`config.mk`:
```
export PLATFORM = asap7
export DESIGN_NAME = debug_frame_tx
export DESIGN_NICKNAME = d
export VERILOG_FILES = /design/src/rtl/debug_link_pkg.sv /design/src/rtl/uart_tx_byte.sv /design/src/rtl/debug_frame_tx.sv
export SDC_FILE = /design/constraint.sdc
export NUM_CORES = 1
export LEC_CHECK = 0
export BUFFER_PORTS_ARGS = -buffer_cell BUFx2_ASAP7_75t_R
export CAP_MARGIN = 20
export CORE_UTILIZATION = 45
export CORNER = TC
export CTS_CLUSTER_DIAMETER = 10
export DETAILED_ROUTE_END_ITERATION = 16
export PLACE_DENSITY = 0.66
export SYNTH_ARGS = -nofsm -noshare
export SYNTH_HDL_FRONTEND = slang
export SYNTH_SLANG_ARGS = --single-unit
```
`constraint.sdc`:
```
# times in ps, capacitances in fF
create_clock -name clk -period 1710 [get_ports clk]
set_input_delay 85.5 -clock clk [delete_from_list [all_inputs] [get_ports clk]]
set_output_delay 85.5 -clock clk [all_outputs]
set_load 2 [all_outputs]
```
`src/rtl/debug_link_pkg.sv`:
```
// Shared definitions for the board/host debug link.
// Used by the board-side frame transmitter (debug_frame_tx) and the
// host-side receiver/decoder, so both ends agree on framing.
//   DBG_SYNC_BYTE   : first byte of every frame
//   DBG_NUM_PORTS   : number of 8-bit debug ports carried per frame
//   DBG_FRAME_BYTES : sync + ports + checksum
//   dbg_frame_state_e : frame sequencer state encoding
//   dbg_checksum()  : 8-bit wrap-around sum of the port bytes
package debug_link_pkg;

  localparam logic [7:0] DBG_SYNC_BYTE   = 8'hA5;
  localparam int         DBG_NUM_PORTS   = 7;
  localparam int         DBG_FRAME_BYTES = 9;

  typedef enum logic [1:0] {
    ST_IDLE = 2'd0,
    ST_SEND = 2'd1,
    ST_DONE = 2'd2
  } dbg_frame_state_e;

  // Element 0 holds port1, element 6 holds port7.
  typedef logic [DBG_NUM_PORTS-1:0][7:0] dbg_ports_t;

  // The sync byte is deliberately not part of the sum.
  function automatic logic [7:0] dbg_checksum(input dbg_ports_t ports);
    logic [7:0] sum;
    sum = 8'h00;
    for (int i = 0; i < DBG_NUM_PORTS; i++) begin
      sum = sum + ports[i];
    end
    return sum;
  endfunction

endpackage

```
`src/rtl/uart_tx_byte.sv`:
```
// Single-byte 8N1 UART serializer.
// Emits start bit (0), d0..d7 LSB first, stop bit (1); each bit held for
// CLKS_PER_BIT cycles. Line idles high.
// Ports:
//   clk, reset     : clock, synchronous active-high reset
//   load           : accept data_byte when ready is high
//   data_byte[7:0] : byte to send
//   tx             : registered serial output
//   ready          : high when idle, and also during the last cycle of the
//                    stop bit so a following load produces a back-to-back
//                    start bit with no idle gap
module uart_tx_byte #(
  parameter int CLKS_PER_BIT = 434
) (
  input  logic       clk,
  input  logic       reset,
  input  logic       load,
  input  logic [7:0] data_byte,
  output logic       tx,
  output logic       ready
);

  localparam int              CNT_W    = (CLKS_PER_BIT > 1) ? $clog2(CLKS_PER_BIT) : 1;
  localparam logic [CNT_W-1:0] CNT_LAST = CNT_W'(CLKS_PER_BIT - 1);
  localparam logic [3:0]      BIT_LAST_DATA = 4'd8;
  localparam logic [3:0]      BIT_STOP      = 4'd9;

  logic             tx_q, tx_d;
  logic             active_q, active_d;
  logic [3:0]       bit_idx_q, bit_idx_d;
  logic [CNT_W-1:0] cnt_q, cnt_d;
  logic [7:0]       shift_q, shift_d;
  logic             bit_end;

  assign bit_end = (cnt_q == CNT_LAST);
  assign ready   = !active_q || (bit_end && (bit_idx_q == BIT_STOP));
  assign tx      = tx_q;

  always_comb begin
    tx_d      = tx_q;
    active_d  = active_q;
    bit_idx_d = bit_idx_q;
    cnt_d     = cnt_q;
    shift_d   = shift_q;
    if (load && ready) begin
      active_d  = 1'b1;
      bit_idx_d = 4'd0;
      cnt_d     = '0;
      tx_d      = 1'b0;
      shift_d   = data_byte;
    end else if (active_q) begin
      if (bit_end) begin
        cnt_d = '0;
        if (bit_idx_q == BIT_STOP) begin
          active_d = 1'b0;
          tx_d     = 1'b1;
        end else begin
          bit_idx_d = bit_idx_q + 4'd1;
          // Leaving the last data bit drives the stop bit; otherwise the
          // next data bit comes off the bottom of the shift register.
          tx_d      = (bit_idx_q == BIT_LAST_DATA) ? 1'b1 : shift_q[0];
          shift_d   = {1'b0, shift_q[7:1]};
        end
      end else begin
        cnt_d = cnt_q + 1'b1;
      end
    end
  end

  always_ff @(posedge clk) begin
    if (reset) begin
      tx_q      <= 1'b1;
      active_q  <= 1'b0;
      bit_idx_q <= 4'd0;
      cnt_q     <= '0;
      shift_q   <= 8'h00;
    end else begin
      tx_q      <= tx_d;
      active_q  <= active_d;
      bit_idx_q <= bit_idx_d;
      cnt_q     <= cnt_d;
      shift_q   <= shift_d;
    end
  end

endmodule

```
`src/rtl/debug_frame_tx.sv`:
```
// Board-side debug frame transmitter.
// Snapshots the seven cpu debug ports on an accepted start and sends
//   A5, port1..port7, checksum   as back-to-back 8N1 bytes on tx.
// Ports:
//   clk, reset               : clock, synchronous active-high reset
//   start                    : frame request, accepted only in IDLE
//   debug_port1..7 [7:0]     : debug bytes, captured on acceptance
//   tx                       : UART TX pin (idle high)
//   busy                     : high from the cycle after acceptance to the
//                              end of the final stop bit
//   done                     : one-cycle pulse as busy falls
//
// state | meaning
// IDLE  | line idle, waiting for start
// SEND  | serializing byte idx (0 = sync, 1..7 = ports, 8 = checksum)
// DONE  | frame finished, done pulse visible, one cycle before IDLE
module debug_frame_tx
  import debug_link_pkg::*;
#(
  parameter int CLKS_PER_BIT = 434
) (
  input  logic       clk,
  input  logic       reset,
  input  logic       start,
  input  logic [7:0] debug_port1,
  input  logic [7:0] debug_port2,
  input  logic [7:0] debug_port3,
  input  logic [7:0] debug_port4,
  input  logic [7:0] debug_port5,
  input  logic [7:0] debug_port6,
  input  logic [7:0] debug_port7,
  output logic       tx,
  output logic       busy,
  output logic       done
);

  localparam logic [3:0] LAST_IDX = 4'(DBG_FRAME_BYTES - 1);

  dbg_frame_state_e state_q, state_d;
  logic [3:0]       idx_q, idx_d;
  dbg_ports_t       snap_q, snap_d;
  logic             busy_q, busy_d;
  logic             done_q, done_d;

  dbg_ports_t       ports_in;
  logic [7:0]       checksum;
  logic [3:0]       next_idx;
  logic [2:0]       port_sel;
  logic [7:0]       next_byte;
  logic             ser_load;
  logic [7:0]       ser_byte;
  logic             ser_ready;
  logic             ser_tx;

  assign ports_in = {debug_port7, debug_port6, debug_port5, debug_port4,
                     debug_port3, debug_port2, debug_port1};
  assign checksum = dbg_checksum(snap_q);

  // Byte for the slot following the current one; only used while in SEND,
  // where next_idx is always 1..8.
  assign next_idx = idx_q + 4'd1;
  assign port_sel = 3'(next_idx - 4'd1);

  always_comb begin
    if (next_idx == LAST_IDX) begin
      next_byte = checksum;
    end else begin
      next_byte = snap_q[port_sel];
    end
  end

  always_comb begin
    state_d  = state_q;
    idx_d    = idx_q;
    snap_d   = snap_q;
    busy_d   = busy_q;
    done_d   = 1'b0;
    ser_load = 1'b0;
    ser_byte = DBG_SYNC_BYTE;
    unique case (state_q)
      ST_IDLE: begin
        if (start) begin
          // The sync byte is loaded on the acceptance edge so its start bit
          // is on the line in the very next cycle.
          snap_d   = ports_in;
          idx_d    = 4'd0;
          busy_d   = 1'b1;
          state_d  = ST_SEND;
          ser_load = 1'b1;
          ser_byte = DBG_SYNC_BYTE;
        end
      end
      ST_SEND: begin
        if (ser_ready) begin
          if (idx_q == LAST_IDX) begin
            state_d = ST_DONE;
            busy_d  = 1'b0;
            done_d  = 1'b1;
          end else begin
            idx_d    = next_idx;
            ser_load = 1'b1;
            ser_byte = next_byte;
          end
        end
      end
      ST_DONE: begin
        state_d = ST_IDLE;
      end
      default: begin
        state_d = ST_IDLE;
      end
    endcase
  end

  always_ff @(posedge clk) begin
    if (reset) begin
      state_q <= ST_IDLE;
      idx_q   <= 4'd0;
      snap_q  <= '0;
      busy_q  <= 1'b0;
      done_q  <= 1'b0;
    end else begin
      state_q <= state_d;
      idx_q   <= idx_d;
      snap_q  <= snap_d;
      busy_q  <= busy_d;
      done_q  <= done_d;
    end
  end

  uart_tx_byte #(
    .CLKS_PER_BIT(CLKS_PER_BIT)
  ) u_uart_tx_byte (
    .clk      (clk),
    .reset    (reset),
    .load     (ser_load),
    .data_byte(ser_byte),
    .tx       (ser_tx),
    .ready    (ser_ready)
  );

  assign tx   = ser_tx;
  assign busy = busy_q;
  assign done = done_q;

endmodule
```
==> results of run 1 <==
-- worst max-delay path: stages (launching register included) --
cell and delay, ps:
DFFHQNx1 59, INVx1 23, FAx1 71, FAx1 84, FAx1 59, INVx1 20
FAx1 68, FAx1 51, FAx1 38, MAJx2 37, MAJx2 28, XNOR2x2 27
AO221x1 27, AO32x1 30, OA211x2 35
-- per-layer routing --
metal	routed length, microns	share of wire, %	up-vias
M1	-	-	1983
M5	47	3.3	0
M6	0	0	0
M2	530	37	2757
M3	712	50	258
M7	0	0	-
M4	123	8.7	46
-- area by class of cell --
type                    instances  share of cell area (%)
multi-input cells             381                    53.0
flip-flops and latches         87                    30.3
repair buffers                 66                    5.84
inverters                      84                    4.41
well taps                      94                    3.28
clock buffers                  13                    2.81
clock inverters                 3                   0.331
-- power breakdown --
part | internal, mW | switching (mW)
clock | 0.0289 | 0.0221
sequential | 0.0654 | 0.00390
combinational | 0.0474 | 0.0425
total | 0.142 | 0.0686
-- synth_stat cells --
library cell	instances
AND2x2	12
AND2x4	2
AND3x1	15
AND3x2	2
AND3x4	2
AND4x1	2
AND4x2	2
AO21x1	24
AO221x1	7
AO31x2	1
AO32x1	3
AOI21x1	7
AOI221x1	3
BUFx12f	1
BUFx2	26
BUFx3	2
BUFx4f	1
BUFx6f	1
DFFHQNx1	87
FAx1	33
INVx1	83
INVx2	1
MAJx2	3
NAND2x1	53
NAND2x2	1
NAND3x1	2
NOR2x1	12
NOR3x1	2
OA211x2	85
OA21x2	12
OA31x2	4
OAI21x1	6
OR2x2	50
OR3x1	10
OR4x1	4
XNOR2x2	15
XOR2x2	7
-- through the flow --
step | instance area, sq um | power (mW) | hold WS [ps] | util [%] | setup WS (ps)
finish | 83.6 | 0.210 | 45.2 | 50.9 | 1048
global route | 83.6 | 0.218 | 40.8 | 50.9 | 1004
CTS | 83.6 | 0.211 | 43.7 | 50.9 | 1045
detailed placement | 81.0 | 0.162 | 60.8 | 49.3 | 1050
global placement | 81.0 | 0.161 | 61.1 | 49.3 | 1061
floorplan | 76.0 | 0.154 | 58.8 | - | 1091
-- registers in the layout (all words and copies together) (netlist names) --
name and cells:
u_uart_tx_byte.cnt_q 9, state_q 2, done 1, u_uart_tx_byte.active_q 1, u_uart_tx_byte.tx 1, u_uart_tx_byte.shift_q 8, u_uart_tx_byte.bit_idx_q 4, busy 1
idx_q 4, snap_q 56
-- cells by family after synthesis --
logic type	count (synthesis)
buffers and inverters	115
DFF	87
and+or+nand+nor	171
AOI/OAI and AO/OA	152
xor gates and xnor gates	22
adders and majority gates	36
-- layout by cell type, fill, tap and decap left out, types with 3 or more instances in the layout --
master / instances
BUFx24: 3
OR2x2: 50
DFFHQNx1: 87
OA211x2: 85
OA21x2: 12
OAI21x1: 6
AND2x2: 12
NOR2x1: 12
BUFx4: 9
AO32x1: 3
XOR2x2: 7
BUFx2: 61
INVx1: 83
NAND2x1: 53
OA31x2: 4
OR3x1: 10
OR4x1: 4
AO221x1: 7
MAJx2: 3
BUFx3: 5
AOI221x1: 3
XNOR2x2: 15
FAx1: 33
AO21x1: 24
AND3x1: 15
AOI21x1: 7
-- final timing paths --
path | from | to | slack (ps) | cells past startpoint
setup / recovery | snap_q[10]$_SDFFE_PP0P_ | u_uart_tx_byte.shift_q[6]$_SDFFE_PP0P_ | 1048 | 14
hold / removal | debug_port5[5] | snap_q[37]$_SDFFE_PP0P_ | 45 | 2
setup reg to reg | snap_q[10]$_SDFFE_PP0P_ | u_uart_tx_byte.shift_q[6]$_SDFFE_PP0P_ | 1048 | 14
hold reg to reg | u_uart_tx_byte.shift_q[4]$_SDFFE_PP0P_ | u_uart_tx_byte.shift_q[4]$_SDFFE_PP0P_ | 62 | 1
==> flow_summary.ini, run 1 <==
[grt]
grt_util_m2_pct = 17.1
grt.m3_usage_pct = 16.5
grt_overflow = 0
grt_use_total_pct = 8.00
top_usage_layer = M2
first_global_vias = 4928
grt_max_degree = 71
grt_pass1_wl_microns = 2330
grt_use_m4_pct = 2.73

[timing]
setup_tns_ps = 0
finalHoldViolations = 0
finalClockSkew_ps = 5.86
relSlewSlack_pct = 43.4
drv_slew = 0
rsz0062_at_grt = false
final.period_utilization_pct = 38.7
setup_viol = 0
min_period_ps = 662
worstMarginPinSlew_ps = 181
timing.fmax_ghz = 1.51

[place]
hpwlAfterDp_microns = 1060
port_buffers = 61
gp_congestion = 0.563
dp_cells = 712

[floorplanning]
core_sq_um = 164
ioPinCount = 62
start_util_pct = 46.2
dieArea_sq_um = 225
die_h_microns = 15.0
rows = 47
die_x_microns = 15.0

[worst_setup_path]
cp.arrival_ps = 724
cp_max_fo = 2
start_kind = flip-flop
worstSetupPathType = flip-flop to flip-flop
end_kind = flip-flop
worstPathRequired_ps = 1772

[synthesis]
synth_seq_area_share_pct = 33.4
synth_comb_area_leader = compound AO/OA/AOI/OAI gates
synthSimpleGateAreaFrac_pct = 20.8
synth_top_area_share_pct = 33.4
yosys.area_share.adder_pct = 9.38
syn_area_per_cell_sq_um = 0.130
synth_xor_area_share_pct = 4.64
synth-compound-area-share_pct = 23.5
synthCells = 583
synth_fp_nets = 675
synth_warnings = 1
synth_top_area_cell = DFFHQNx1
ys_seq_elements = 87
synth.area.top_cells = DFFHQNx1 (33%), OA211x2 (13%), FAx1 (8.9%)
yosysUniqueCellTypes = 37
synthesis.area_sq_um = 76.0

[pwr]
power_density_nw_per_um2 = 2510
ir_drop_uv = 671
p_leak_nw = 68.6

[finish]
n_antenna_cell = 0
layout-drive-gt1-share_pct = 44.3
seq_area_sq_um = 25.4
n_fill_cell = 819
area_delta_synth_final_pct = 10.1
fin_cells = 728
multi_input_area_sq_um = 44.3
finalNetCount = 721

[route]
vias_per_cell = 6.93
wl_per_cell_microns = 1.94
routed_wirelength_microns = 1410
firstDrtPassIters = 4
antenna_left = 0
vias = 5044
drtIter0Drc = 168
drcViolationCount = 0

[clocking]
holdBufCountCts = 0
cts_root_buf = BUFx4
cts_buffers = 9
clockBufferDepth = 2
insertion_delay_ps = 68
cts_tree = built
cts.clk_slew.worst_paths_ps = 31
post-cts-setup-buffers = 0
h-tree-depth = 3
ctsResizeCount = 0
cts_num_sinks = 87

[min_path]
min_path_type = input port to flip-flop

[flow_run]
drv_cap = 0

[run_status]
status = finished clean
(Power assumes the default switching activity.)
==> run 2, diff against run 1 <==
==> constraint.sdc (replaced) <==
# times in ps, capacitances in fF
create_clock -name clk -period 630 [get_ports clk]
set_input_delay 31.5 -clock clk [delete_from_list [all_inputs] [get_ports clk]]
set_output_delay 31.5 -clock clk [all_outputs]
set_load 2 [all_outputs]
==> run 2 against run 1 <==
- the flow now finishes with violations (negative setup slack)
- highest routed layer unchanged
- critical endpoint unchanged
- sequential share of layout area is 0.20 points lower
- combinational power increased to 2.9 times the previous value
- non-clock buffer count grew 19
- die area is the same
- maximum frequency grew 4.9%
- clock skew down 1.2 ps
==> flow_summary.ini, run 2 (synthesized netlist as in run 1, its figures left out) <==
[grt]
grt_max_degree = 70
first_global_vias = 4975
grt_overflow = 0
grt_pass1_wl_microns = 2380
grt_use_total_pct = 8.14

[worst_setup_path]
worstReg2RegEnd = u_uart_tx_byte.shift_q[6]$_SDFFE_PP0P_
start_kind = flip-flop
r2r_start = snap_q[11]$_SDFFE_PP0P_
end_kind = flip-flop
worstSetupPathType = flip-flop to flip-flop
r2r_cells = 14
worstPathRequired_ps = 692
cp.arrival_ps = 693
reg2reg_setup_slack_ps = -0.8
cp_max_fo = 4

[timing]
layout_setup_ws_ps = -0.759
setup_viol = 1
finalHoldViolations = 0
finalClockSkew_ps = 4.70
setup_tns_ps = -0.759
rsz0062_at_grt = true
timing.fmax_ghz = 1.59
worstMarginPinSlew_ps = 251
min_period_ps = 631
final.period_utilization_pct = 100
relSlewSlack_pct = 21.5
drv_slew = 0

[finish]
final_cell_mix = DFFHQNx1 (87), OA211x2 (85), INVx1 (80)
n_fill_cell = 848
finalInstanceArea_sq_um = 84.2
layout-drive-gt1-share_pct = 46.3
area_delta_synth_final_pct = 10.8
final_util_pct = 51.2
largest_register_ff_count = 56
finalNetCount = 740
top_register = snap_q
fin_cells = 746
n_antenna_cell = 0
final_common_cell = DFFHQNx1
largestRegisters = snap_q (56), u_uart_tx_byte.cnt_q (9), u_uart_tx_byte.shift_q (8)

[run_status]
status = complete, but fails checks
violations = negative setup slack

[clocking]
cts_tree = built
cts_num_sinks = 87
cts_root_buf = BUFx4
h-tree-depth = 3
cts.clk_slew.worst_paths_ps = 25
insertion_delay_ps = 66
clockBufferDepth = 2
cts_buffers = 9

[route]
vias_per_cell = 6.91
drtIter0Drc = 122
vias = 5152
drcViolationCount = 0
antenna_left = 0
wl_per_cell_microns = 1.93
firstDrtPassIters = 4
routed_wirelength_microns = 1440

[min_path]
holdPathStages = 3
min_to = state_q[0]$_SDFFE_PP0P_
min_path_type = input port to flip-flop
holdCritStartpoint = start

[place]
dp_worst_setup_slack_ps = -15.9
port_buffers = 61
place_area_sq_um = 81.3
hpwlAfterDp_microns = 1100
gp_congestion = 0.580
dp_cells = 715

[floorplanning]
ioPinCount = 62
start_util_pct = 46.2
die_x_microns = 15.0
dieArea_sq_um = 225
rows = 47
die_h_microns = 15.0
core_sq_um = 164

[pwr]
power_density_nw_per_um2 = 6480
p_leak_nw = 68.7
ir_drop_uv = 1700

[flow_run]
drv_cap = 0
[run 2: cell types whose count changed in the layout (fill, tap and decap cells not counted), sizes merged]
cell,change
BUF,+19
INV,-1
[run 2: per-stage QoR]
stage                     total power, mW  hold WS (ps)
after global routing                0.564          2.87
after floorplan                     0.417          50.9
after global placement              0.445          61.1
after CTS                           0.547          3.26
final                               0.545          5.33
after detailed placement            0.447          62.6
[run 2: final cells by class]
class | instances | area (sq um) | area share [%]
Multi-Input combinational cell | 381 | 44.3 | 52.7
Sequential cell | 87 | 25.4 | 30.1
Timing Repair Buffer | 85 | 6.36 | 7.55
Inverter | 84 | 3.73 | 4.43
Tap cell | 94 | 2.74 | 3.26
Clock buffer | 13 | 1.52 | 1.80
Clock inverter | 2 | 0.146 | 0.173
[run 2: power breakdown]
part | internal (mW) | switching [mW]
registers | 0.178 | 0.0114
logic | 0.139 | 0.118
clock network | 0.0447 | 0.0548
[run 2: repair_timing]
item	CTS	global route
gates resized for setup	2	1
pin swaps	11	0
setup endpoints to repair	1	1
hold buffers	13	0
endpoints found under the hold margin	19	0
setup buffers	3	0
[run 2: worst max-delay path, cell delays in order, from the launching register on]
cell      delay (ps)
DFFHQNx1          60
INVx2             16
FAx1              73
FAx1              84
FAx1              56
INVx1             23
FAx1              70
INVx1             23
FAx1              35
MAJx2             33
MAJx2             24
XNOR2x2           34
AO221x1           28
AO32x1            31
OA211x2           35
[run 2: worst max-delay path by stage]
| stage | from | endpoint | slack (ps) | depth (start not counted) |
|---|---|---|---|---|
| 6_report | snap_q[11]$_SDFFE_PP0P_ | u_uart_tx_byte.shift_q[6]$_SDFFE_PP0P_ | -0.8 | 14 |
| 5_1_grt | snap_q[3]$_SDFFE_PP0P_ | u_uart_tx_byte.shift_q[6]$_SDFFE_PP0P_ | -24 | 14 |
| 4_1_cts | snap_q[3]$_SDFFE_PP0P_ | u_uart_tx_byte.shift_q[6]$_SDFFE_PP0P_ | 0.3 | 14 |
| 3_5_place_dp | snap_q[10]$_SDFFE_PP0P_ | u_uart_tx_byte.shift_q[6]$_SDFFE_PP0P_ | -16 | 15 |
| 3_3_place_gp | snap_q[10]$_SDFFE_PP0P_ | u_uart_tx_byte.shift_q[6]$_SDFFE_PP0P_ | -8 | 15 |
| 2_1_floorplan | snap_q[10]$_SDFFE_PP0P_ | u_uart_tx_byte.shift_q[6]$_SDFFE_PP0P_ | 11 | 14 |
[run 2: layer usage]
layer	wire [microns]	up-vias	global-route usage [%]	part of all wire (%)
M6	0	0	0	0
M7	0	-	0	0
M2	550	2825	18.0	38
M5	49	0	2.82	3.4
M4	120	51	2.38	8.3
M3	720	254	16.4	50
M1	-	2022	-	-
